Note: the PDK is modified. The flow below ran on ASAP7 with modified .lib files, in which the cells' delays, pin capacitances and power were randomly rescaled. The results are therefore not those of the original ASAP7. The other PDK files (.lef, .gds, wire RC) are unchanged.

[config.mk]
export PLATFORM = asap7
export DESIGN_NAME = serial_adder
export DESIGN_NICKNAME = d
export VERILOG_FILES = /design/src/rtl/serial_adder.sv
export SDC_FILE = /design/constraint.sdc
export NUM_CORES = 1
export LEC_CHECK = 0
export BUFFER_PORTS_ARGS = -buffer_cell BUFx2_ASAP7_75t_R
export CELL_PAD_IN_SITES_DETAIL_PLACEMENT = 0
export CELL_PAD_IN_SITES_GLOBAL_PLACEMENT = 2
export CORE_MARGIN = 1
export CORE_UTILIZATION = 40
export CORNER = WC
export DETAILED_ROUTE_END_ITERATION = 16
export GPL_TIMING_DRIVEN = 0
export HOLD_SLACK_MARGIN = 15.0
export PLACE_DENSITY = 0.91
export SYNTH_ARGS = -nofsm -noshare
export SYNTH_HDL_FRONTEND = slang
export SYNTH_SLANG_ARGS = --single-unit
export WC_NLDM_LIB_FILES = /design/modified/asap7sc7p5t_AO_RVT_SS_nldm_211120.lib /design/modified/asap7sc7p5t_INVBUF_RVT_SS_nldm_220122.lib /design/modified/asap7sc7p5t_OA_RVT_SS_nldm_211120.lib /design/modified/asap7sc7p5t_SIMPLE_RVT_SS_nldm_211120.lib /design/modified/asap7sc7p5t_SEQ_RVT_SS_nldm_220123.lib
[constraint.sdc]
# times in ps, capacitances in fF
create_clock -name clk -period 610 [get_ports clk]
set_clock_uncertainty 15 [all_clocks]
set_input_delay 30.5 -clock clk [delete_from_list [all_inputs] [get_ports clk]]
set_output_delay 30.5 -clock clk [all_outputs]
set_load 2 [all_outputs]
[src/rtl/serial_adder.sv]
// Bit-serial adder, LSB first, one bit per clock.
// Optional carry-in port enabled by `define SERIAL_ADDER_CIN_EN.
module serial_adder #(
  parameter int WIDTH = 8
) (
  input  logic             clk,
  input  logic             rst_n,
  input  logic             start,
`ifdef SERIAL_ADDER_CIN_EN
  input  logic             cin,
`endif
  input  logic [WIDTH-1:0] a,
  input  logic [WIDTH-1:0] b,
  output logic             busy,
  output logic             done,
  output logic [WIDTH-1:0] sum,
  output logic             cout
);

  localparam int CW = $clog2(WIDTH) + 1;
  localparam logic [CW-1:0] LAST = CW'(WIDTH);

  typedef enum logic [1:0] {
    IDLE,
    RUN,
    DONE
  } state_t;

  state_t         state;
  logic [WIDTH-1:0] a_q;
  logic [WIDTH-1:0] b_q;
  logic           carry;
  logic [CW-1:0]  cnt;

  logic           carry_init;
  logic           h1_s;
  logic           h1_c;
  logic           h2_s;
  logic           h2_c;
  logic           c_nxt;
  logic [CW-1:0]  cnt_nxt;

`ifdef SERIAL_ADDER_CIN_EN
  assign carry_init = cin;
`else
  assign carry_init = 1'b0;
`endif

  // full adder as two cascaded half adders
  assign h1_s    = a_q[0] ^ b_q[0];
  assign h1_c    = a_q[0] & b_q[0];
  assign h2_s    = h1_s ^ carry;
  assign h2_c    = h1_s & carry;
  assign c_nxt   = h1_c | h2_c;
  assign cnt_nxt = cnt + CW'(1);

  always_ff @(posedge clk or negedge rst_n) begin
    if (!rst_n) begin
      state <= IDLE;
      a_q   <= '0;
      b_q   <= '0;
      carry <= 1'b0;
      cnt   <= '0;
      busy  <= 1'b0;
      done  <= 1'b0;
      sum   <= '0;
      cout  <= 1'b0;
    end else begin
      unique case (state)
        IDLE: begin
          if (start) begin
            a_q   <= a;
            b_q   <= b;
            carry <= carry_init;
            cnt   <= '0;
            busy  <= 1'b1;
            state <= RUN;
          end
        end
        RUN: begin
          a_q   <= a_q >> 1;
          b_q   <= b_q >> 1;
          carry <= c_nxt;
          sum   <= {h2_s, sum[WIDTH-1:1]};
          cnt   <= cnt_nxt;
          // counter is one bit wider so WIDTH itself is reachable
          if (cnt_nxt == LAST) begin
            busy  <= 1'b0;
            done  <= 1'b1;
            cout  <= c_nxt;
            state <= DONE;
          end
        end
        DONE: begin
          done  <= 1'b0;
          state <= IDLE;
        end
        default: begin
          busy  <= 1'b0;
          done  <= 1'b0;
          state <= IDLE;
        end
      endcase
    end
  end

endmodule

[asap7_excerpts/config.mk]
# Excerpt of asap7/config.mk
# The design's config.mk overrides what is set with ?=.
export DONT_USE_CELLS          = *x1p*_ASAP7* *xp*_ASAP7*
export DONT_USE_CELLS          += SDF* ICG*
export IO_PLACER_H             ?= M4
export IO_PLACER_V             ?= M5
export MIN_ROUTING_LAYER       ?= M2
export MIN_CLK_ROUTING_LAYER   ?= M4
export MAX_ROUTING_LAYER       ?= M7
[asap7_excerpts/tech.lef]
# Excerpt of asap7/lef/asap7_tech_1x_201209.lef
LAYER M2
  TYPE ROUTING ;
  DIRECTION HORIZONTAL ;
  WIDTH 0.018 ;
  PITCH 0.045 0.036 ;
END M2
LAYER M3
  TYPE ROUTING ;
  DIRECTION VERTICAL ;
  PITCH 0.036 ;
  WIDTH 0.018 ;
END M3
LAYER M4
  TYPE ROUTING ;
  DIRECTION HORIZONTAL ;
  PITCH 0.048 ;
  WIDTH 0.024 ;
END M4
LAYER M5
  TYPE ROUTING ;
  DIRECTION VERTICAL ;
  PITCH 0.048 ;
  WIDTH 0.024 ;
END M5
LAYER M6
  TYPE ROUTING ;
  DIRECTION HORIZONTAL ;
  PITCH 0.064 ;
  WIDTH 0.032 ;
END M6
LAYER M7
  TYPE ROUTING ;
  DIRECTION VERTICAL ;
  PITCH 0.064 ;
  WIDTH 0.032 ;
  TYPE ROUTING ;
  DIRECTION VERTICAL ;
END M7
# Excerpt of asap7/lef/asap7sc7p5t_28_R_1x_220121a.lef
SITE asap7sc7p5t
  CLASS CORE ;
  SIZE 0.054 BY 0.270 ;
END asap7sc7p5t
[asap7_excerpts/setRC.tcl]
# Excerpt of asap7/setRC.tcl
# Resistance in kohm and capacitance in fF, per um of wire. Final timing uses extracted values instead.
set_layer_rc -layer M2 -resistance 4.62311E-02 -capacitance 1.84542E-01
set_layer_rc -layer M3 -resistance 3.63251E-02 -capacitance 1.53955E-01
set_layer_rc -layer M4 -resistance 2.03083E-02 -capacitance 1.89434E-01
set_layer_rc -layer M5 -resistance 1.93005E-02 -capacitance 1.71593E-01
set_layer_rc -layer M6 -resistance 1.18619E-02 -capacitance 1.76146E-01
set_layer_rc -layer M7 -resistance 1.25311E-02 -capacitance 1.47030E-01
set_wire_rc -signal -resistance 3.23151E-02 -capacitance 1.73323E-01
set_wire_rc -clock -resistance 5.13971E-02 -capacitance 1.44549E-01
[asap7_excerpts/modified/cells.lib]
/* modified .lib: these are not the original PDK's values */
/* Excerpt of the modified library that the flow read. Cells: for some kinds of gate, the type with
   the most instances after synthesis (run 1). Some cells of the worst setup path after layout (run
   1) are included. Delay tables are given for some arcs of that path, cut to the rows and columns
   near its slews and loads. Of an arc's conditions, only those that set its delay on the path are
   kept. The other tables are samples, cut to their first index points. All files have the units and
   conditions of the first. Everything else is left out. */
/* /design/modified/asap7sc7p5t_AO_RVT_SS_nldm_211120.lib (modified) */
library (asap7sc7p5t_AO_RVT_SS_nldm_211120) {
  delay_model : table_lookup;
  capacitive_load_unit (1,ff);
  leakage_power_unit : "1pW";
  time_unit : "1ps";
  voltage_unit : "1V";
  nom_voltage : 0.63;
  lu_table_template (delay_template_7x7_x1) {
    variable_1 : input_net_transition;
    variable_2 : total_output_net_capacitance;
  }
  power_lut_template (power_template_7x7_x1) {
    variable_1 : input_transition_time;
    variable_2 : total_output_net_capacitance;
  }
  cell (AOI21x1_ASAP7_75t_R) {
    area : 0.11664;
    leakage_power () {
      value : 1049.09;
    }
    pin (Y) {
      direction : output;
      function : "(!A1 * !B) + (!A2 * !B)";
      max_capacitance : 23.04;
      timing () {
        related_pin : "B";
        timing_sense : negative_unate;
        timing_type : combinational;
        when : "(A1 * !A2)";
        cell_rise (delay_template_7x7_x1) {
          index_1 ("10, 20, 40");
          index_2 ("0.36, 0.72");
          values ( \
            "19.3671, 22.7499", \
            "23.5516, 26.8813", \
            "29.5464, 33.941" \
          );
        }
      }
      internal_power () {
        related_pin : "B";
        when : "(!A1 * !A2)";
        rise_power (power_template_7x7_x1) {
          index_1 ("5, 10, 20");
          index_2 ("0.36, 0.72");
          values ( \
            "0.198645, 0.201078", \
            "0.195222, 0.196512", \
            "0.191271, 0.192541" \
          );
        }
      }
    }
    pin (A1) {
      direction : input;
      capacitance : 0.895621;
    }
    pin (A2) {
      direction : input;
      capacitance : 0.770256;
    }
    pin (B) {
      direction : input;
      capacitance : 0.927724;
    }
  }
}
/* /design/modified/asap7sc7p5t_INVBUF_RVT_SS_nldm_220122.lib (modified) */
library (asap7sc7p5t_INVBUF_RVT_SS_nldm_211120) {
  lu_table_template (delay_template_7x7_x1) {
    variable_1 : input_net_transition;
    variable_2 : total_output_net_capacitance;
  }
  cell (BUFx3_ASAP7_75t_R) {
    area : 0.08748;
    leakage_power () {
      value : 2008.48;
    }
    pin (Y) {
      direction : output;
      function : "A";
      max_capacitance : 92.16;
      timing () {
        related_pin : "A";
        timing_sense : positive_unate;
        timing_type : combinational;
        cell_fall (delay_template_7x7_x1) {
          index_1 ("10, 20, 40, 80");
          index_2 ("5.76, 11.52, 23.04");
          values ( \
            "39.0047, 49.9963, 70.8303", \
            "43.0434, 54.0442, 74.8945", \
            "50.6866, 61.6828, 82.3846", \
            "62.969, 74.2108, 95.0336" \
          );
        }
      }
    }
    pin (A) {
      direction : input;
      capacitance : 0.617092;
    }
  }
  cell (INVx1_ASAP7_75t_R) {
    area : 0.04374;
    leakage_power () {
      value : 735.444;
    }
    pin (Y) {
      direction : output;
      function : "!A";
      max_capacitance : 46.08;
      timing () {
        related_pin : "A";
        timing_sense : negative_unate;
        timing_type : combinational;
        cell_rise (delay_template_7x7_x1) {
          index_1 ("5, 10, 20");
          index_2 ("0.72, 1.44, 2.88");
          values ( \
            "8.14754, 11.9911, 19.5805", \
            "9.59851, 13.4686, 21.0667", \
            "12.4722, 16.4236, 24.0388" \
          );
        }
      }
    }
    pin (A) {
      direction : input;
      capacitance : 0.509314;
    }
  }
}
/* /design/modified/asap7sc7p5t_OA_RVT_SS_nldm_211120.lib (modified) */
library (asap7sc7p5t_OA_RVT_SS_nldm_211120) {
  lu_table_template (delay_template_7x7_x1) {
    variable_1 : input_net_transition;
    variable_2 : total_output_net_capacitance;
  }
  cell (OA211x2_ASAP7_75t_R) {
    area : 0.11664;
    leakage_power () {
      value : 2154.93;
    }
    pin (Y) {
      direction : output;
      function : "(A1 * B * C) + (A2 * B * C)";
      max_capacitance : 92.16;
      timing () {
        related_pin : "A2";
        timing_sense : positive_unate;
        timing_type : combinational;
        cell_fall (delay_template_7x7_x1) {
          index_1 ("20, 40");
          index_2 ("1.44, 2.88, 5.76");
          values ( \
            "48.2566, 53.8697, 62.8104", \
            "53.5897, 59.2024, 68.1298" \
          );
        }
      }
    }
    pin (A1) {
      direction : input;
      capacitance : 0.443468;
    }
    pin (A2) {
      direction : input;
      capacitance : 0.471775;
    }
    pin (B) {
      direction : input;
      capacitance : 0.357643;
    }
    pin (C) {
      direction : input;
      capacitance : 0.367653;
    }
  }
}
/* /design/modified/asap7sc7p5t_SIMPLE_RVT_SS_nldm_211120.lib (modified) */
library (asap7sc7p5t_SIMPLE_RVT_SS_nldm_211120) {
  lu_table_template (delay_template_7x7_x1) {
    variable_1 : input_net_transition;
    variable_2 : total_output_net_capacitance;
  }
  power_lut_template (power_template_7x7_x1) {
    variable_1 : input_transition_time;
    variable_2 : total_output_net_capacitance;
  }
  cell (AND2x2_ASAP7_75t_R) {
    area : 0.08748;
    pin (Y) {
      direction : output;
      function : "(A * B)";
      max_capacitance : 92.16;
      timing () {
        related_pin : "B";
        timing_sense : positive_unate;
        timing_type : combinational;
        cell_fall (delay_template_7x7_x1) {
          index_1 ("20, 40");
          index_2 ("2.88, 5.76, 11.52");
          values ( \
            "38.0253, 45.9238, 60.3006", \
            "45.0693, 52.8782, 67.1692" \
          );
        }
      }
    }
    pin (A) {
      direction : input;
      capacitance : 0.51462;
    }
    pin (B) {
      direction : input;
      capacitance : 0.563946;
    }
  }
  cell (AND3x1_ASAP7_75t_R) {
    area : 0.08748;
    leakage_power () {
      value : 1206.24;
    }
    pin (Y) {
      direction : output;
      function : "(A * B * C)";
      max_capacitance : 46.08;
    }
    pin (A) {
      direction : input;
      capacitance : 0.630968;
    }
    pin (B) {
      direction : input;
      capacitance : 0.587803;
    }
    pin (C) {
      direction : input;
      capacitance : 0.586894;
    }
  }
  cell (FAx1_ASAP7_75t_R) {
    area : 0.20412;
    leakage_power () {
      value : 1523.26;
    }
    pin (CON) {
      direction : output;
      function : "(!A * !B) + (!A * !CI) + (!B * !CI)";
      max_capacitance : 46.08;
      timing () {
        related_pin : "A";
        timing_sense : negative_unate;
        timing_type : combinational;
        cell_rise (delay_template_7x7_x1) {
          index_1 ("5, 10, 20");
          index_2 ("0.72, 1.44");
          values ( \
            "22.929, 30.2643", \
            "24.2684, 31.6261", \
            "26.6342, 34.018" \
          );
        }
      }
    }
    pin (SN) {
      direction : output;
      function : "(A * B * !CI) + (A * !B * CI) + (!A * B * CI) + (!A * !B * !CI)";
      max_capacitance : 46.08;
    }
    pin (A) {
      direction : input;
      capacitance : 2.18585;
    }
    pin (B) {
      direction : input;
      capacitance : 2.3917;
    }
    pin (CI) {
      direction : input;
      capacitance : 1.81493;
    }
  }
  cell (NAND2x1_ASAP7_75t_R) {
    area : 0.08748;
    leakage_power () {
      value : 846.517;
    }
    pin (Y) {
      direction : output;
      function : "(!A) + (!B)";
      max_capacitance : 46.08;
      timing () {
        related_pin : "A";
        timing_sense : negative_unate;
        timing_type : combinational;
        cell_rise (delay_template_7x7_x1) {
          index_1 ("5, 10, 20");
          index_2 ("0.72, 1.44");
          values ( \
            "18.5683, 24.4561", \
            "20.6079, 26.5462", \
            "24.9963, 30.8986" \
          );
        }
      }
    }
    pin (A) {
      direction : input;
      capacitance : 0.869405;
    }
    pin (B) {
      direction : input;
      capacitance : 0.868977;
    }
  }
  cell (NOR2x1_ASAP7_75t_R) {
    area : 0.08748;
    leakage_power () {
      value : 1230.8;
    }
    pin (Y) {
      direction : output;
      function : "(!A * !B)";
      max_capacitance : 46.08;
      timing () {
        related_pin : "A";
        timing_sense : negative_unate;
        timing_type : combinational;
        cell_rise (delay_template_7x7_x1) {
          index_1 ("5, 10");
          index_2 ("0.72, 1.44");
          values ( \
            "10.598, 14.132", \
            "11.8384, 15.3987" \
          );
        }
      }
    }
    pin (A) {
      direction : input;
      capacitance : 1.10944;
    }
    pin (B) {
      direction : input;
      capacitance : 1.12767;
    }
  }
  cell (OR3x1_ASAP7_75t_R) {
    area : 0.08748;
    leakage_power () {
      value : 648.94;
    }
    pin (Y) {
      direction : output;
      function : "(A) + (B) + (C)";
      max_capacitance : 46.08;
      timing () {
        related_pin : "A";
        timing_sense : positive_unate;
        timing_type : combinational;
        cell_rise (delay_template_7x7_x1) {
          index_1 ("5, 10");
          index_2 ("0.72, 1.44, 2.88");
          values ( \
            "24.8335, 31.1247, 43.18", \
            "27.0848, 33.407, 45.5191" \
          );
        }
      }
      internal_power () {
        related_pin : "C";
        rise_power (power_template_7x7_x1) {
          index_1 ("5, 10");
          index_2 ("0.72, 1.44");
          values ( \
            "0.0692982, 0.0717838", \
            "0.0679131, 0.0703995" \
          );
        }
      }
    }
    pin (A) {
      direction : input;
      capacitance : 0.538195;
    }
    pin (B) {
      direction : input;
      capacitance : 0.500685;
    }
    pin (C) {
      direction : input;
      capacitance : 0.501196;
    }
  }
  cell (TIEHIx1_ASAP7_75t_R) {
    area : 0.04374;
    leakage_power () {
      value : 0.947957;
    }
    pin (H) {
      direction : output;
      function : "1";
    }
  }
}
/* /design/modified/asap7sc7p5t_SEQ_RVT_SS_nldm_220123.lib (modified) */
library (asap7sc7p5t_SEQ_RVT_SS_nldm_220123) {
  lu_table_template (delay_template_7x7) {
    variable_1 : input_net_transition;
    variable_2 : total_output_net_capacitance;
  }
  power_lut_template (passive_power_template_7x1) {
    variable_1 : input_transition_time;
  }
  cell (DFFASRHQNx1_ASAP7_75t_R) {
    area : 0.37908;
    leakage_power () {
      value : 2082.28;
    }
    pin (QN) {
      direction : output;
      function : "IQN";
      max_capacitance : 46.08;
      timing () {
        related_pin : "CLK";
        timing_sense : non_unate;
        timing_type : rising_edge;
        cell_fall (delay_template_7x7) {
          index_1 ("40, 80");
          index_2 ("1.44, 2.88");
          values ( \
            "81.7072, 93.0776", \
            "90.5488, 101.92" \
          );
        }
      }
    }
    pin (CLK) {
      direction : input;
      capacitance : 0.386244;
      internal_power () {
        when : "(!D * !RESETN * !SETN * !QN)";
        rise_power (passive_power_template_7x1) {
          index_1 ("5, 10, 20");
          values ( \
            "0.201655, 0.200161, 0.197796" \
          );
        }
      }
    }
    pin (D) {
      direction : input;
      capacitance : 0.469752;
    }
    pin (RESETN) {
      direction : input;
      capacitance : 0.626582;
    }
    pin (SETN) {
      direction : input;
      capacitance : 0.913505;
    }
    ff (IQN,IQNN) {
      clear : "!SETN";
      clocked_on : "CLK";
      next_state : "!D";
      preset : "!RESETN";
    }
  }
}
(results with the modified .lib)
-- Word-level counts from Yosys, hierarchy flattened
Index checks and enable logic that the tools add are counted.
- $add $sub $neg: 1
- $mul: 0
- divide/modulo/power cells: 0
- $lt $le $gt $ge: 0
- equal/unequal tests: 5
- shift-type cells: 0
- multiplexer cells: 16
- bitwise operators: 7
- reductions and logical operators: 7
- operators by type and width (cell ; count):
    $pmux 8 s2 ; 2
    $mux 8 ; 2
    $pmux 4 s2 ; 1
    $reduce_and 2->1 ; 4
    $add 4x1->4 const B ; 1
    $eq 4x4->1 const B ; 1
    $mux 1 ; 4
    $mux 2 ; 2
    $mux 4 ; 1
    $ne 2x2->1 const B ; 2
    $pmux 1 s2 ; 2
    $pmux 2 s2 ; 1
    $pmux 1 s3 ; 1
    $reduce_and 3->1 ; 1
    $and 1x1->1 ; 2
    $eq 2x1->1 const B ; 1
    $eq 2x2->1 const B ; 1
    $logic_not 2->1 ; 1
    $not 1->1 ; 2
    $reduce_bool 2->1 ; 1
    $xor 1x1->1 ; 2
    $or 1x1->1 ; 1
- register bits after elaboration: 34
- bits in latches: 0
- RAM bits: 0
- bits in read-only memories: 0
- input bits: 19
- output and inout port bits: 11
- word-level logic and storage cells: 45
- memories: 0

-- Depth between registers and ports, before layout
Gate-level depths: netlist (run 1).
- depth after elaboration: 4
- gate-level depth with buffers: 6
- depth with buffers taken out: 4

-- Worst setup path before layout (run 1)
Ideal clock, no wire load.
- kind: reg2reg
- start point: register state[1]
- end point: register a_q[0]
- library setup time: 31.0 ps
- arrival: 281.5 ps
- data required time: 564.0 ps
- setup slack: 282.5 ps
- stages on the path, launching flop included: 6
- buffers on the path: 2
- clock period less this slack: 327.5 ps
- cell sequence: DFFASRHQNx1 -> BUFx3 -> AND2x2 -> BUFx3 -> OA211x2 -> AOI21x1
- longest elaborated chain between the ends: 3
- elaborated cells on any way between the ends: 6
- those cells by class: eq/ne: 2; mux: 1; reduce/logical: 3
- RTL lines (what ; line ; source):
    start: declaration ; 29 ; state_t state;
    start signal: assignment ; 59 ; state <= IDLE;
    start signal: assignment ; 77 ; state <= RUN;
    start signal: assignment ; 91 ; state <= DONE;
    $eq 2x1->1 / $logic_not 2->1 (equally long branches) ; 69 ; unique case (state)
    $reduce_bool 2->1 (no line) / $ne 2x2->1 (equally long branches) ; n/a ;
    $reduce_and 2->1 (no line) ; n/a ;
    end signal: assignment ; 81 ; a_q <= a_q >> 1;
    end: declaration ; 30 ; logic [WIDTH-1:0] a_q;
Parallel ways exist; a longest one is shown, timed or not.
A chain may end at the register's enable or synchronous reset.

-- Final worst setup path (run 1)
- start point: register state[1]
- end point: register b_q[3]
- longest elaborated chain between the ends: 3
- elaborated cells on any way between the ends: 6
- those cells by class: eq/ne: 2; mux: 1; reduce/logical: 3
- RTL lines (what ; line ; source):
    $eq 2x1->1 / $logic_not 2->1 (equally long branches) ; 69 ;
    $reduce_bool 2->1 (no line) / $ne 2x2->1 (equally long branches) ; n/a ;
    $reduce_and 2->1 (no line) ; n/a ;
    end signal: assignment ; 82 ; b_q <= b_q >> 1;
    end: declaration ; 31 ; logic [WIDTH-1:0] b_q;
Parallel ways exist; a longest one is shown, timed or not.

-- Use of the excerpt's cells after synthesis (run 1)
- cells by type (cell ; count ; total area (um^2)):
    INVx1 ; 38 ; 1.662
    DFFASRHQNx1 ; 34 ; 12.889
    OR3x1 ; 21 ; 1.837
    AOI21x1 ; 15 ; 1.750
    OA211x2 ; 14 ; 1.633
    BUFx3 ; 6 ; 0.525
    AND3x1 ; 3 ; 0.262
    AND2x2 ; 2 ; 0.175
    NAND2x1 ; 2 ; 0.175
    NOR2x1 ; 2 ; 0.175
    FAx1 ; 1 ; 0.204
    TIEHIx1 ; 1 ; 0.044
    other types (15) ; 37 ; 4.068
    total ; 176 ; 25.398

-- Cell delays on the worst setup path of the routed design (run 1)
Extracted parasitics: loads include the wires, and delays are computed at the effective capacitance, not at the whole load.
- kind: reg2reg
- clock arrival at the launching flip-flop: 86.0 ps
- arcs (cell ; arc ; edges ; input wire delay (ps) ; input transition (ps) ; output load (fF) ; cell delay (ps)):
    DFFASRHQNx1 ; CLK to QN ; rise to fall ; 0.0 ; 55.9 ; 2.44 ; 93.0
    BUFx3 ; A to Y ; fall to fall ; 0.2 ; 45.0 ; 6.79 ; 54.0
    AND2x2 ; B to Y ; fall to fall ; 0.5 ; 34.3 ; 3.75 ; 45.2
    BUFx3 ; A to Y ; fall to fall ; 0.6 ; 27.2 ; 6.61 ; 47.0
    OA211x2 ; A2 to Y ; fall to fall ; 0.5 ; 33.6 ; 0.64 ; 48.7
    BUFx2 ; A to Y ; fall to fall ; 0.1 ; 18.6 ; 1.16 ; 34.6
    AOI21x1 ; B to Y ; fall to rise ; 0.1 ; 14.7 ; 0.66 ; 24.1
- arrival: 434.6 ps
- data required time: 653.1 ps
- setup slack: 218.4 ps

(results with the modified .lib)
==> results by stage, run 1 <==
STA:
- In this run the tightest slew margin relative to its limit is 0.282.
- The actual transition at the worst max-transition pin is 230 ps.
- For the final routed database, the setup TNS stands at 0 ps.
- The maximum frequency from static timing analysis is 2.55 GHz.
- Setup repair after global routing left no endpoint under its margin.
- The number of endpoints with negative hold slack in the final report is 0.
- In the finished design, the share of the clock period the worst path needs comes to 0.642.
- The number of setup violations in the final report is 0.
- In the post-route analysis, the smallest setup slack over all paths is 218 ps.
- The clock period could shrink to 392 ps.
- The final number of max-transition violations came to 0.

Logic synthesis:
- Averaged over all synthesized cells, the footprint is 0.144 µm².
- The flip-flop cell with the highest count after synthesis is DFFASRHQNx1_ASAP7_75t_R.
- The share of synthesized area in the top cell type comes to 0.507.
- Counting flops with an async set or reset pin after synthesis yields a share of 1.00.
- Ranked by total cell area, the synthesized netlist is headed by DFFASRHQNx1_ASAP7_75t_R (51%), OR3x1_ASAP7_75t_R (7.2%), AOI21x1_ASAP7_75t_R (6.9%), INVx1_ASAP7_75t_R (6.5%), OA211x2_ASAP7_75t_R (6.4%).
- The cell area after synthesis is 25.4 µm².
- The register area share after synthesis is 0.507.
- The largest area contributor in the netlist is DFFASRHQNx1_ASAP7_75t_R.
- The yosys synthesis warning count is 1.
- In the synthesized netlist, the number of instances is 176.
- Counting flops and latches in the post-synthesis netlist gives 34.
- The count of unique library cells instantiated by Yosys is 27.

Critical path:
- Together, buffers and inverters on the worst path number 3.
- The cell count of the worst reg-to-reg path is 6.
- The most numerous cell on the critical path is BUFx3_ASAP7_75t_R.
- In this run the number of cells on the critical path is 6.
- The worst setup path is of the flip-flop to flip-flop kind.
- In this run the worst path has a maximum fanout of 10.
- Tracing the worst setup path back leads to its startpoint at state[1]$_DFFE_PN0P_.
- The required time at the endpoint of the critical path is 653 ps.
- The signal on the critical path passes through BUFx3 -> AND2x2 -> BUFx3 -> OA211x2 -> BUFx2 -> AOI21x1.
- Grouping stages by cell kind, the critical path spends the most delay in buffers and inverters.
- The element type at the critical path end is a flip-flop.
- On the worst path, the slowest cell contributes a delay of 93 ps.
- The data arrival at the endpoint of the critical path is 435 ps.
- In this run the critical register-to-register path is launched from state[1]$_DFFE_PN0P_.
- The cell with the largest stage delay on the worst path is DFFASRHQNx1_ASAP7_75t_R.
- The element type at the critical path start is a flip-flop.

Placed design:
- The number of cells after detailed placement is 296.
- The count of buffers inserted at the top-level ports is 29.
- The weighted congestion at the end of routability-driven global placement is 0.552.
- OpenSTA, run right after detailed placement, puts the worst setup slack at 258 ps.
- The post-DP HPWL is 336 µm.

Clock network:
- The hold-fix buffer count after cts is 33.
- The insertion delay to the later sink of the worst-skew pair is 89 ps.
- The number of H-tree levels is 2.
- The cell chosen for the clock root is BUFx2_ASAP7_75t_R.
- The maximum root-to-sink buffer count is 2.
- Post-CTS repair changed the size of 0 cells.
- TritonCTS built the clock tree.
- For this design, the sink count on the clock tree is 34.
- The count of buffers added by post-CTS timing repair for setup is 0.
- The clock input transition at the sequential cells of the worst setup and hold paths is 62 ps.
- Buffers inserted during clock tree synthesis total 5.

Global routing:
- The global routing M4 resource utilization is 0.0218.
- The global-route wire length before repair is 820 µm.
- The layer with the highest usage after global routing is M2.
- The M3 usage is 0.131.
- The total global routing track utilization is 0.0643.
- The number of global-route vias before repair is 1,902.
- The pin count of the biggest net entering global routing is 35.
- For this run the aggregate overflow at the end of global routing stands at 0.
- The global routing usage on M2 is 0.138.

Layout:
- Summing all multi-input logic gate instances after layout gives 9.26 µm².
- In the final layout, flip-flops and latches occupy 12.9 µm².
- Of the cells placed in the final design, the portion with a size suffix greater than 1 is 0.413.
- The net count of the finished layout is 300.
- The non-filler instance count after layout is 339.
- The number of fillers in the final layout is 377.
- Compared with the post-synthesis result, the final layout area differs by 33.1%.
- The number of antenna diodes in the final layout is 0.

Drt:
- The via count is 1,937.
- Dividing the detail-routed wire length by the instance count gives 1.43 µm.
- For this run, design rule violations remaining after detail routing come to 0.
- The count of nets left with antenna violations once routing finished came out at 0.
- The detail-routed via count per cell is 5.71.
- The sum of routed wire length over all layers is 485 µm.
- The first-pass detailed-route iteration total is 2.
- The DRC violation total after the first TritonRoute iteration is 50.

Floorplan:
- The vertical die dimension is 9.97 µm.
- 30 I/O pins were placed.
- The floorplan step defined a die boundary enclosing 99.4 µm².
- The starting utilization of the core area is 0.409.
- In this run the core area contains 29 standard-cell rows.
- The area inside the core boundary is 62.2 µm².
- The die width is 9.97 µm.

Run status:
- The flow ran to the end, and the final reports show no timing, DRC or antenna violations.

Hold path:
- The startpoint of the tightest hold check path is start.
- The path category of the worst min-delay check is input pin to flip-flop.
- The number of instances on the worst hold path is 4.

Power:
- The sum of internal, switching and leakage power is 307 µW.
- The leakage power total is 0.207 µW.
- VDD sags by at most 1.89 mV.
- The power density over cell area is 9090 nW/µm².

Job:
- The tool flagged a number of max-cap violations equal to 0.
==> metal layers <==
layer	wire length (µm)	vias up
M2	193	1090
M3	241	72
M5	19	0
M6	0	0
M1	-	752
M4	30	23
M7	0	-
==> synthesized netlist by cell type (3+ instances only) <==
cell / n
INVx1_ASAP7_75t_R: 38
AND3x1_ASAP7_75t_R: 3
AO22x1_ASAP7_75t_R: 6
AO21x1_ASAP7_75t_R: 3
AOI21x1_ASAP7_75t_R: 15
OA211x2_ASAP7_75t_R: 14
DFFASRHQNx1_ASAP7_75t_R: 34
OR3x1_ASAP7_75t_R: 21
OA21x2_ASAP7_75t_R: 10
BUFx3_ASAP7_75t_R: 6
BUFx2_ASAP7_75t_R: 3
BUFx6f_ASAP7_75t_R: 3
==> power breakdown <==
group	switching [µW]	internal, µW	total, µW
Clock	18.0	9.78	27.8
Sequential	13.3	82.9	96.2
Combinational	73.2	110	183
Total	104	203	307
==> sequential cells by signal, indices dropped and copies added (netlist names) <==
signal	count
busy	1
cnt	4
done	1
a_q	8
carry	1
sum	8
b_q	8
state	2
cout	1
==> worst paths after layout <==
kind	endpoint	slack, ps
max	b_q[3]$_DFFE_PN0P_	218
min	b_q[7]$_DFFE_PN0P_	22
max reg2reg	b_q[3]$_DFFE_PN0P_	218
min reg2reg	b_q[0]$_DFFE_PN0P_	57
max in group asynchronous	state[0]$_DFFE_PN0P_	494
min in group asynchronous	sum[6]$_DFFE_PN0P_	30
==> area by class of cell <==
type                    instances  share of cell area
inverters                      40              0.0530
multi-input cells              87               0.274
repair buffers                 64               0.138
tie cells                      34              0.0440
clock buffers                   5              0.0108
plain buffers                  14              0.0418
clock inverters                 3             0.00733
flip-flops and latches         34               0.381
well taps                      58              0.0500
==> kinds of logic (layout without fill, tap and decap cells) <==
group / Yosys count / in the layout / synth area share
other cells: 1 / 34 / 0.00172
flops: 34 / 34 / 0.507
buf+inv: 54 / 126 / 0.126
simple gates: 33 / 33 / 0.115
fa+ha+maj: 1 / 1 / 0.00804
compound gates: 53 / 53 / 0.241
==> worst min-delay path, cell delays in order <==
cell	delay (ps)
BUFx2_ASAP7_75t_R	25
INVx1_ASAP7_75t_R	13
AO22x1_ASAP7_75t_R	42
AO22x1_ASAP7_75t_R	42
==> stage by stage <==
stage	hold slack, ps	instance area (µm²)	util
after floorplan	-7.10	26.8	-
after global placement	58.4	30.6	0.493
after detailed placement	59.4	30.6	0.493
after CTS	15.9	33.7	0.542
after global routing	22.2	33.8	0.544
final	22.1	33.8	0.544
==> placed cells by master (no fill, tap or decap), types with 2 or more instances in the layout <==
master,n
AND2x2_ASAP7_75t_R,2
AND3x1_ASAP7_75t_R,3
AO21x1_ASAP7_75t_R,3
AO22x1_ASAP7_75t_R,6
AO32x1_ASAP7_75t_R,2
AOI21x1_ASAP7_75t_R,15
BUFx2_ASAP7_75t_R,72
BUFx3_ASAP7_75t_R,6
BUFx4f_ASAP7_75t_R,2
BUFx6f_ASAP7_75t_R,3
DFFASRHQNx1_ASAP7_75t_R,34
INVx1_ASAP7_75t_R,38
INVx3_ASAP7_75t_R,2
INVx4_ASAP7_75t_R,2
NAND2x1_ASAP7_75t_R,2
NOR2x1_ASAP7_75t_R,2
OA211x2_ASAP7_75t_R,14
OA21x2_ASAP7_75t_R,10
OR3x1_ASAP7_75t_R,21
TIEHIx1_ASAP7_75t_R,34
Note: power is estimated with default switching activity, not from simulation.
==> run 2, diff against run 1 <==
CORE_UTILIZATION = 34   (was 40)
PLACE_DENSITY = 0.83   (was 0.91)
clock period = 320 ps   (was 610 ps; I/O delays follow)
(results with the modified .lib)
==> run 2 against run 1 <==
The flow now finishes with violations (negative setup slack). Total power is 100% higher. Sequential share of layout area is 2.6 points lower. Worst setup slack worse by 230 ps. Utilization is 3.9 points lower. Non-clock buffer count is 14 higher. Flip-flop and latch count stayed put. Via count is 0.88% higher. Hold slack worse by 7.2 ps. First-iteration DRC count stayed put. Clock power is 120% higher. Combinational power is 110% higher. Routed wire length is 3.3% higher. Largest cell class unchanged.
==> results by stage, run 2 (synthesis results as in run 1) <==
Run status:
- The flow ran to the end, but the final reports show violations.
- The final reports fail on negative setup slack.

Floorplan:
- The initial utilization of the core area, before any placement, comes to 0.353.
- In this run the standard cell core region covers 71.9 µm².
- The full die area is 113 µm².
- 30 I/O pins were placed.
- The floorplan step set the die width to 10.6 µm.
- The number of cell rows is 31.
- The vertical die dimension is 10.6 µm.

STA:
- The routed design could run at a clock period as short as 336 ps.
- The number of setup violations in the final report is 16.
- Setup slack on the critical path of the routed design comes to -16.0 ps.
- Setup total negative slack on the finished layout was measured at -155 ps.
- Of the available clock period, the critical path in the final layout requires 1.05.
- At the pin with the least slew margin, the transition time is 231 ps.
- The final number of max-transition violations is 0.
- The maximum frequency from static timing analysis is 2.98 GHz.
- In this run the tightest slew margin relative to its limit is 0.277.
- Setup repair after global routing could not meet its margin everywhere.
- The number of endpoints with negative hold slack in the final report came to 0.

Power:
- Summed over all cells, the static leakage comes to 0.260 µW.
- The power density over cell area is 17,400 nW/µm².
- Summing internal, switching and leakage power gives 629 µW.
- IR analysis of the VDD net gives a maximum drop of 3.57 mV.

Critical path:
- The register-to-register path setup slack is -16 ps.
- The cell count of the worst reg-to-reg path is 5.
- The worst setup path is launched from a flip-flop.
- In this run the worst path has a maximum fanout of 10.
- Data arrives at the worst endpoint at 381 ps.
- The critical setup path kind is flip-flop to flip-flop.
- The required time at the endpoint of the critical path is 365 ps.
- The element type at the critical path end is a flip-flop.

Layout:
- In the final layout, the registers with the most flip-flops are a_q: 8 flops, b_q: 8 flops, sum: 8 flops.
- The antenna diode count is 0.
- From synthesis to final layout, the design area changed by 42.8%.
- Measured on the finished design, the core utilization comes to 0.505.
- In the final layout, the share of cells above drive strength 1 is 0.444.
- Leaving out fill and tap cells, the most frequent cell in the layout is BUFx2_ASAP7_75t_R.
- After routing the design area is 36.3 µm².
- In the layout the commonest cells are BUFx2_ASAP7_75t_R (75), INVx1_ASAP7_75t_R (39), DFFASRHQNx1_ASAP7_75t_R (34), TIEHIx1_ASAP7_75t_R (34), OR3x1_ASAP7_75t_R (21).
- The total number of nets in the final design is 314.

Job:
- Max-cap violations in this run came to 0.

Global routing:
- Summed over all layers, the global routing overflow is 0.
- The first global-routing pass estimated 831 µm of wire.
- The pin count of the biggest net entering global routing is 35.
- Across every metal layer, demand over resource in global routing totals 0.0572.
- The number of global-route vias before repair is 1,955.

Clock network:
- Counting every sink on the clock net gives 34.
- The number of buffers created by CTS is 5.
- The H-tree was split into 2 levels.
- The cell chosen for the clock root is BUFx2_ASAP7_75t_R.
- The clock input transition at the sequential cells of the worst setup and hold paths is 52 ps.
- For the worst-skew pair, the clock arrives at the later sink with an insertion delay of 84 ps.
- The clock tree from TritonCTS is built.
- The clock passes through at most 2 buffers.

Drt:
- The count of unresolved DRC violations after routing is 0.
- The detail route stage leaves a number of antenna-violating nets equal to 0.
- The DRC violation total after the first TritonRoute iteration is 50.
- The M3 routed wirelength is 247 µm.
- In the final routing, the length of wire on M2 measures 202 µm.
- After detailed routing, the average wire length per cell comes to 1.40 µm.
- Dividing the detail-routed via count by the number of cells gives 5.47.
- The sum of routed wire length over all layers is 501 µm.
- The first detailed-routing pass took 2 iterations.
- The total length of routed M4 wires is 31 µm.
- The detailed router placed 1,954 vias in this run.

Placed design:
- Detailed placement ended at an HPWL of 327 µm.
- The cell area reported after detailed placement is 31.0 µm².
- At the end of routability-driven placement, the weighted congestion stood at 0.520.
- Port buffering added 29 buffers.
- Timing analysis after detailed placement gives a worst setup slack of -20.3 ps.

Hold path:
- The min-delay analysis places its worst path in the category input pin to asynchronous set/reset pin.
==> run 2: cell count changes in the layout (fill, tap and decap cells not counted), moves of 2 or more <==
cell	delta
BUFx6f_ASAP7_75t_R	+10
BUFx2_ASAP7_75t_R	+3
BUFx12f_ASAP7_75t_R	+2
INVx3_ASAP7_75t_R	-2
INVx4_ASAP7_75t_R	-2
==> run 2: path summary, 6_finish.rpt <==
check / start / end
worst min-delay path: rst_n / sum[5]$_DFFE_PN0P_
worst max-delay path: state[1]$_DFFE_PN0P_ / a_q[6]$_DFFE_PN0P_
min in group clk: a[3] / a_q[3]$_DFFE_PN0P_
max in group asynchronous: rst_n / busy$_DFFE_PN0P_
worst min register to register: cout$_DFFE_PN0P_ / cout$_DFFE_PN0P_
worst max register to register: state[1]$_DFFE_PN0P_ / a_q[6]$_DFFE_PN0P_
==> run 2: final cells by class <==
| class | count | area (µm²) |
|---|---|---|
| Buffer | 11 | 1.74 |
| Clock buffer | 7 | 0.685 |
| Clock inverter | 1 | 0.0437 |
| Fill cell | 441 | 35.6 |
| Inverter | 40 | 1.82 |
| Multi-Input combinational cell | 87 | 9.39 |
| Sequential cell | 34 | 12.9 |
| Tap cell | 62 | 1.81 |
| Tie cell | 34 | 1.49 |
| Timing Repair Buffer | 81 | 6.40 |
==> run 2: through the flow <==
step           hold WS (ps)  instances
6_report               14.9        357
5_1_grt                22.3        357
4_1_cts                20.3        350
3_3_place_gp           58.6        300
3_5_place_dp           59.4        300
2_1_floorplan         -21.6        209
==> run 2: repair_timing <==
item	in CTS	in global routing
cloned	0	3
hold endpoints to repair	50	0
hold buffers	35	0
pin swaps	2	6
setup buffers	10	4
endpoints found under the setup margin	15	18
resized for setup	7	15
==> run 2: where the power goes <==
part | total, µW | switching (µW) | internal [µW]
logic | 385 | 147 | 238
registers | 183 | 25.1 | 158
clock network | 61.1 | 30.6 | 30.5
total | 629 | 202 | 427
==> run 2: metal layers <==
metal | part of all wire | GRT usage
M2 | 0.40 | 0.122
M3 | 0.49 | 0.116
M4 | 0.062 | 0.0224
M5 | 0.038 | 0.0191
M6 | 0 | 0
M7 | 0 | 0
==> run 2: worst max-delay path, stage by stage, from the launching register on <==
cell,delay (ps)
DFFASRHQNx1_ASAP7_75t_R,90
INVx2_ASAP7_75t_R,24
BUFx4f_ASAP7_75t_R,43
OR3x1_ASAP7_75t_R,60
OA211x2_ASAP7_75t_R,54
AOI21x1_ASAP7_75t_R,27
==> run 3, diff against run 2 <==
CORE_UTILIZATION = 30   (was 34)
GPL_ROUTABILITY_DRIVEN = 0   (was unset)
PLACE_DENSITY = 0.69   (was 0.83)
(results with the modified .lib)
==> run 3 against run 2 <==
The flow still finishes with violations (negative setup slack). Via count is 0.15% higher. Count of clock-buffer cells in the layout stayed put. Total power is 0.93% lower. Die area is 11% higher. Worst setup slack better by 4.9 ps. Maximum frequency is 1.5% higher. Clock power hardly changed. Highest routed layer unchanged.
==> results by stage, run 3 (synthesis results as in run 1) <==
Drt:
- Summed over all layers, the routed wires come to 527 µm.
- The routed layout has 1,957 vias.
- The first-pass detailed-route iteration total is 3.
- The first routing iteration left 16 violations.
- For this run, design rule violations remaining after detail routing come to 0.
- The detail-routed via count per cell is 5.45.
- Dividing the detail-routed wire length by the instance count gives 1.47 µm.
- The number of routed nets with antenna violations is 0.

Global routing:
- The pin count of the biggest net entering global routing is 35.
- The final global-route overflow total is 0.
- The number of global-route vias before repair is 1,908.
- The total global routing track utilization is 0.0549.
- The first global-routing pass estimated 868 µm of wire.

Job:
- The max-capacitance violation count is 0.

Power:
- The maximum vdd drop is 3.21 mV.
- Of the total power, combinational logic draws 0.608.
- The net switching power of the design is 203 µW.
- The internal power of the cells is 420 µW.
- The part of the power in the clock network is 0.099.
- The power density over cell area is 17,200 nW/µm².
- The switching power share of the total is 0.326.
- The leakage power total is 0.259 µW.
- Of the total power, registers draw 0.293.

Clock network:
- CTS placed an instance of BUFx2_ASAP7_75t_R at the clock tree root.
- The insertion delay to the later sink of the worst-skew pair is 87 ps.
- Clock-pin slew was measured on the worst setup and hold paths at 59 ps.
- The clock tree from TritonCTS is built.
- The number of buffers created by CTS is 5.
- The clock passes through at most 2 buffers.
- The number of H-tree levels is 2.
- The total clock sinks is 34.

STA:
- The final number of max-transition violations came to 0.
- The post-route minimum period is 331 ps.
- Setup violations remaining at the end of the flow were counted as 17.
- The actual transition at the worst max-transition pin is 233 ps.
- Of the available clock period, the critical path in the final layout requires 1.03.
- Setup repair after global routing could not meet its margin everywhere.
- Across all setup checks in the final design, the least slack found is -11.1 ps.
- Timing would allow up to 3.02 GHz.
- The number of endpoints with negative hold slack in the final report is 0.
- The worst slew slack as a fraction of its limit is 0.271.
- The minimum hold slack is 17.0 ps.

Critical path:
- The data arrival at the endpoint of the critical path is 382 ps.
- The required time at the endpoint of the critical path is 371 ps.
- The cell with the largest stage delay on the worst path is DFFASRHQNx1_ASAP7_75t_R.
- The terminus of the critical flop-to-flop path is b_q[2]$_DFFE_PN0P_.
- The critical setup path kind is flip-flop to flip-flop.
- Traced cell by cell, the critical path runs through BUFx6f -> BUFx4f -> OR3x1 -> OA211x2 -> AOI21x1.
- In this design, the stage delay of the slowest critical-path cell is 82 ps.
- The element type at the critical path start is a flip-flop.
- In this run the critical register-to-register path is launched from state[0]$_DFFE_PN0P_.
- The buffer and inverter count on the worst path is 2.
- The register-to-register path setup slack is -11 ps.
- The largest driver fanout on the critical path is 7.
- The kind of cell adding the most delay to the critical path is flip-flops.
- The depth of the critical timing path with buffers and inverters included is 5.
- STA classifies the critical path endpoint as a flip-flop.
- The cell count of the worst reg-to-reg path is 5.

Floorplan:
- From bottom edge to top edge, the die measures 11.2 µm.
- The number of cell rows is 33.
- The die width is 11.2 µm.
- The starting utilization of the core area is 0.312.
- The full die area is 125 µm².
- In this run the standard cell core region covers 81.3 µm².
- For this design the top-level I/O count stands at 30.

Layout:
- Leaving out fill and tap cells, the most frequent cell in the layout is BUFx2_ASAP7_75t_R.
- The total number of nets in the final design is 312.
- The top cell types in the final layout, fill and taps aside, are BUFx2_ASAP7_75t_R (74), INVx1_ASAP7_75t_R (38), DFFASRHQNx1_ASAP7_75t_R (34), TIEHIx1_ASAP7_75t_R (34), OR3x1_ASAP7_75t_R (21).
- Of the cells placed in the final design, the portion with a size suffix greater than 1 is 0.444.
- The largest registers in the layout are a_q: 8 flops, b_q: 8 flops, sum: 8 flops.
- Relative to the synthesized area, the layout overhead comes to 42.7%.
- The repair_antennas step left the layout with diodes totalling 0.
- The layout has 472 filler cells.

Run status:
- The flow ran to the end, but the final reports show violations.
- The checks that failed: negative setup slack.

Placed design:
- Once detailed placement completed, the half-perimeter wirelength came to 341 µm.
- The worst slack at placement is -21.6 ps.
- The count of buffers inserted at the top-level ports is 29.

Hold path:
- The path category of the worst min-delay check is input pin to asynchronous set/reset pin.
run 3: changes by cell type in the layout (fill, tap and decap cells not counted):
| cell | previous run | this run |
|---|---|---|
| INVx3_ASAP7_75t_R | 0 | 1 |
| BUFx4f_ASAP7_75t_R | 2 | 3 |
| BUFx8_ASAP7_75t_R | 1 | 0 |
| BUFx2_ASAP7_75t_R | 75 | 74 |
| INVx1_ASAP7_75t_R | 39 | 38 |
| BUFx3_ASAP7_75t_R | 6 | 4 |
| BUFx6f_ASAP7_75t_R | 13 | 14 |
run 3: repair_timing:
item | 4_1_cts | 5_1_grt
hold endpoints to repair | 50 | 0
hold buffers | 34 | 0
gates cloned | 2 | 1
setup buffers | 11 | 2
setup endpoints to repair | 16 | 17
resized for setup | 14 | 10
pin swaps | 12 | 3
run 3: worst register-to-register path, stage by stage, from the launching register on:
cell                     delay (ps)
DFFASRHQNx1_ASAP7_75t_R          82
BUFx6f_ASAP7_75t_R               44
BUFx4f_ASAP7_75t_R               38
OR3x1_ASAP7_75t_R                53
OA211x2_ASAP7_75t_R              54
AOI21x1_ASAP7_75t_R              27
run 3: power groups by stage:
stage	Sequential [µW]	Clock, µW	Combinational, µW
after CTS	183	63.4	370
final	183	61.4	379
after global routing	186	66.0	398
after detailed placement	186	0	339
after global placement	186	0	338
after floorplan	183	0	290
run 3: per-stage QoR:
step                setup TNS (ps)   util  instance area (µm²)  total power (µW)  instances
finish                        -137  0.446                 36.2               624        359
global route                  -277  0.446                 36.2               650        359
CTS                           -143  0.438                 35.6               617        356
detailed placement            -258  0.382                 31.1               525        304
global placement              -262  0.382                 31.1               524        304
floorplan                    -7.89      -                 27.0               474        209
run 3: area by class of cell:
type	count	area [µm²]	share of cell area
Sequential cell	34	12.9	0.356
Multi-Input combinational cell	87	9.39	0.259
Timing Repair Buffer	79	6.27	0.173
Tap cell	66	1.92	0.0531
Inverter	40	1.82	0.0503
Buffer	11	1.74	0.0479
Tie cell	34	1.49	0.0410
Clock buffer	7	0.656	0.0181
Clock inverter	1	0.0729	0.00201
run 3: how the worst max path moves through the flow:
stage	from	endpoint	slack [ps]
floorplan	state[0]$_DFFE_PN0P_	cnt[3]$_DFFE_PN0P_	-1
global placement	state[1]$_DFFE_PN0P_	b_q[5]$_DFFE_PN0P_	-23
finish	state[0]$_DFFE_PN0P_	b_q[2]$_DFFE_PN0P_	-11
CTS	state[1]$_DFFE_PN0P_	cnt[2]$_DFFE_PN0P_	-13
global route	state[1]$_DFFE_PN0P_	b_q[2]$_DFFE_PN0P_	-20
detailed placement	state[1]$_DFFE_PN0P_	b_q[5]$_DFFE_PN0P_	-22
run 3: metal layers:
layer	share of wire	track usage	vias up	wire length, µm
M3	0.50	0.110	59	261
M1	-	-	776	-
M7	0	0	-	0
M2	0.41	0.122	1100	215
M6	0	0	0	0
M4	0.066	0.0192	22	35
M5	0.027	0.0172	0	14
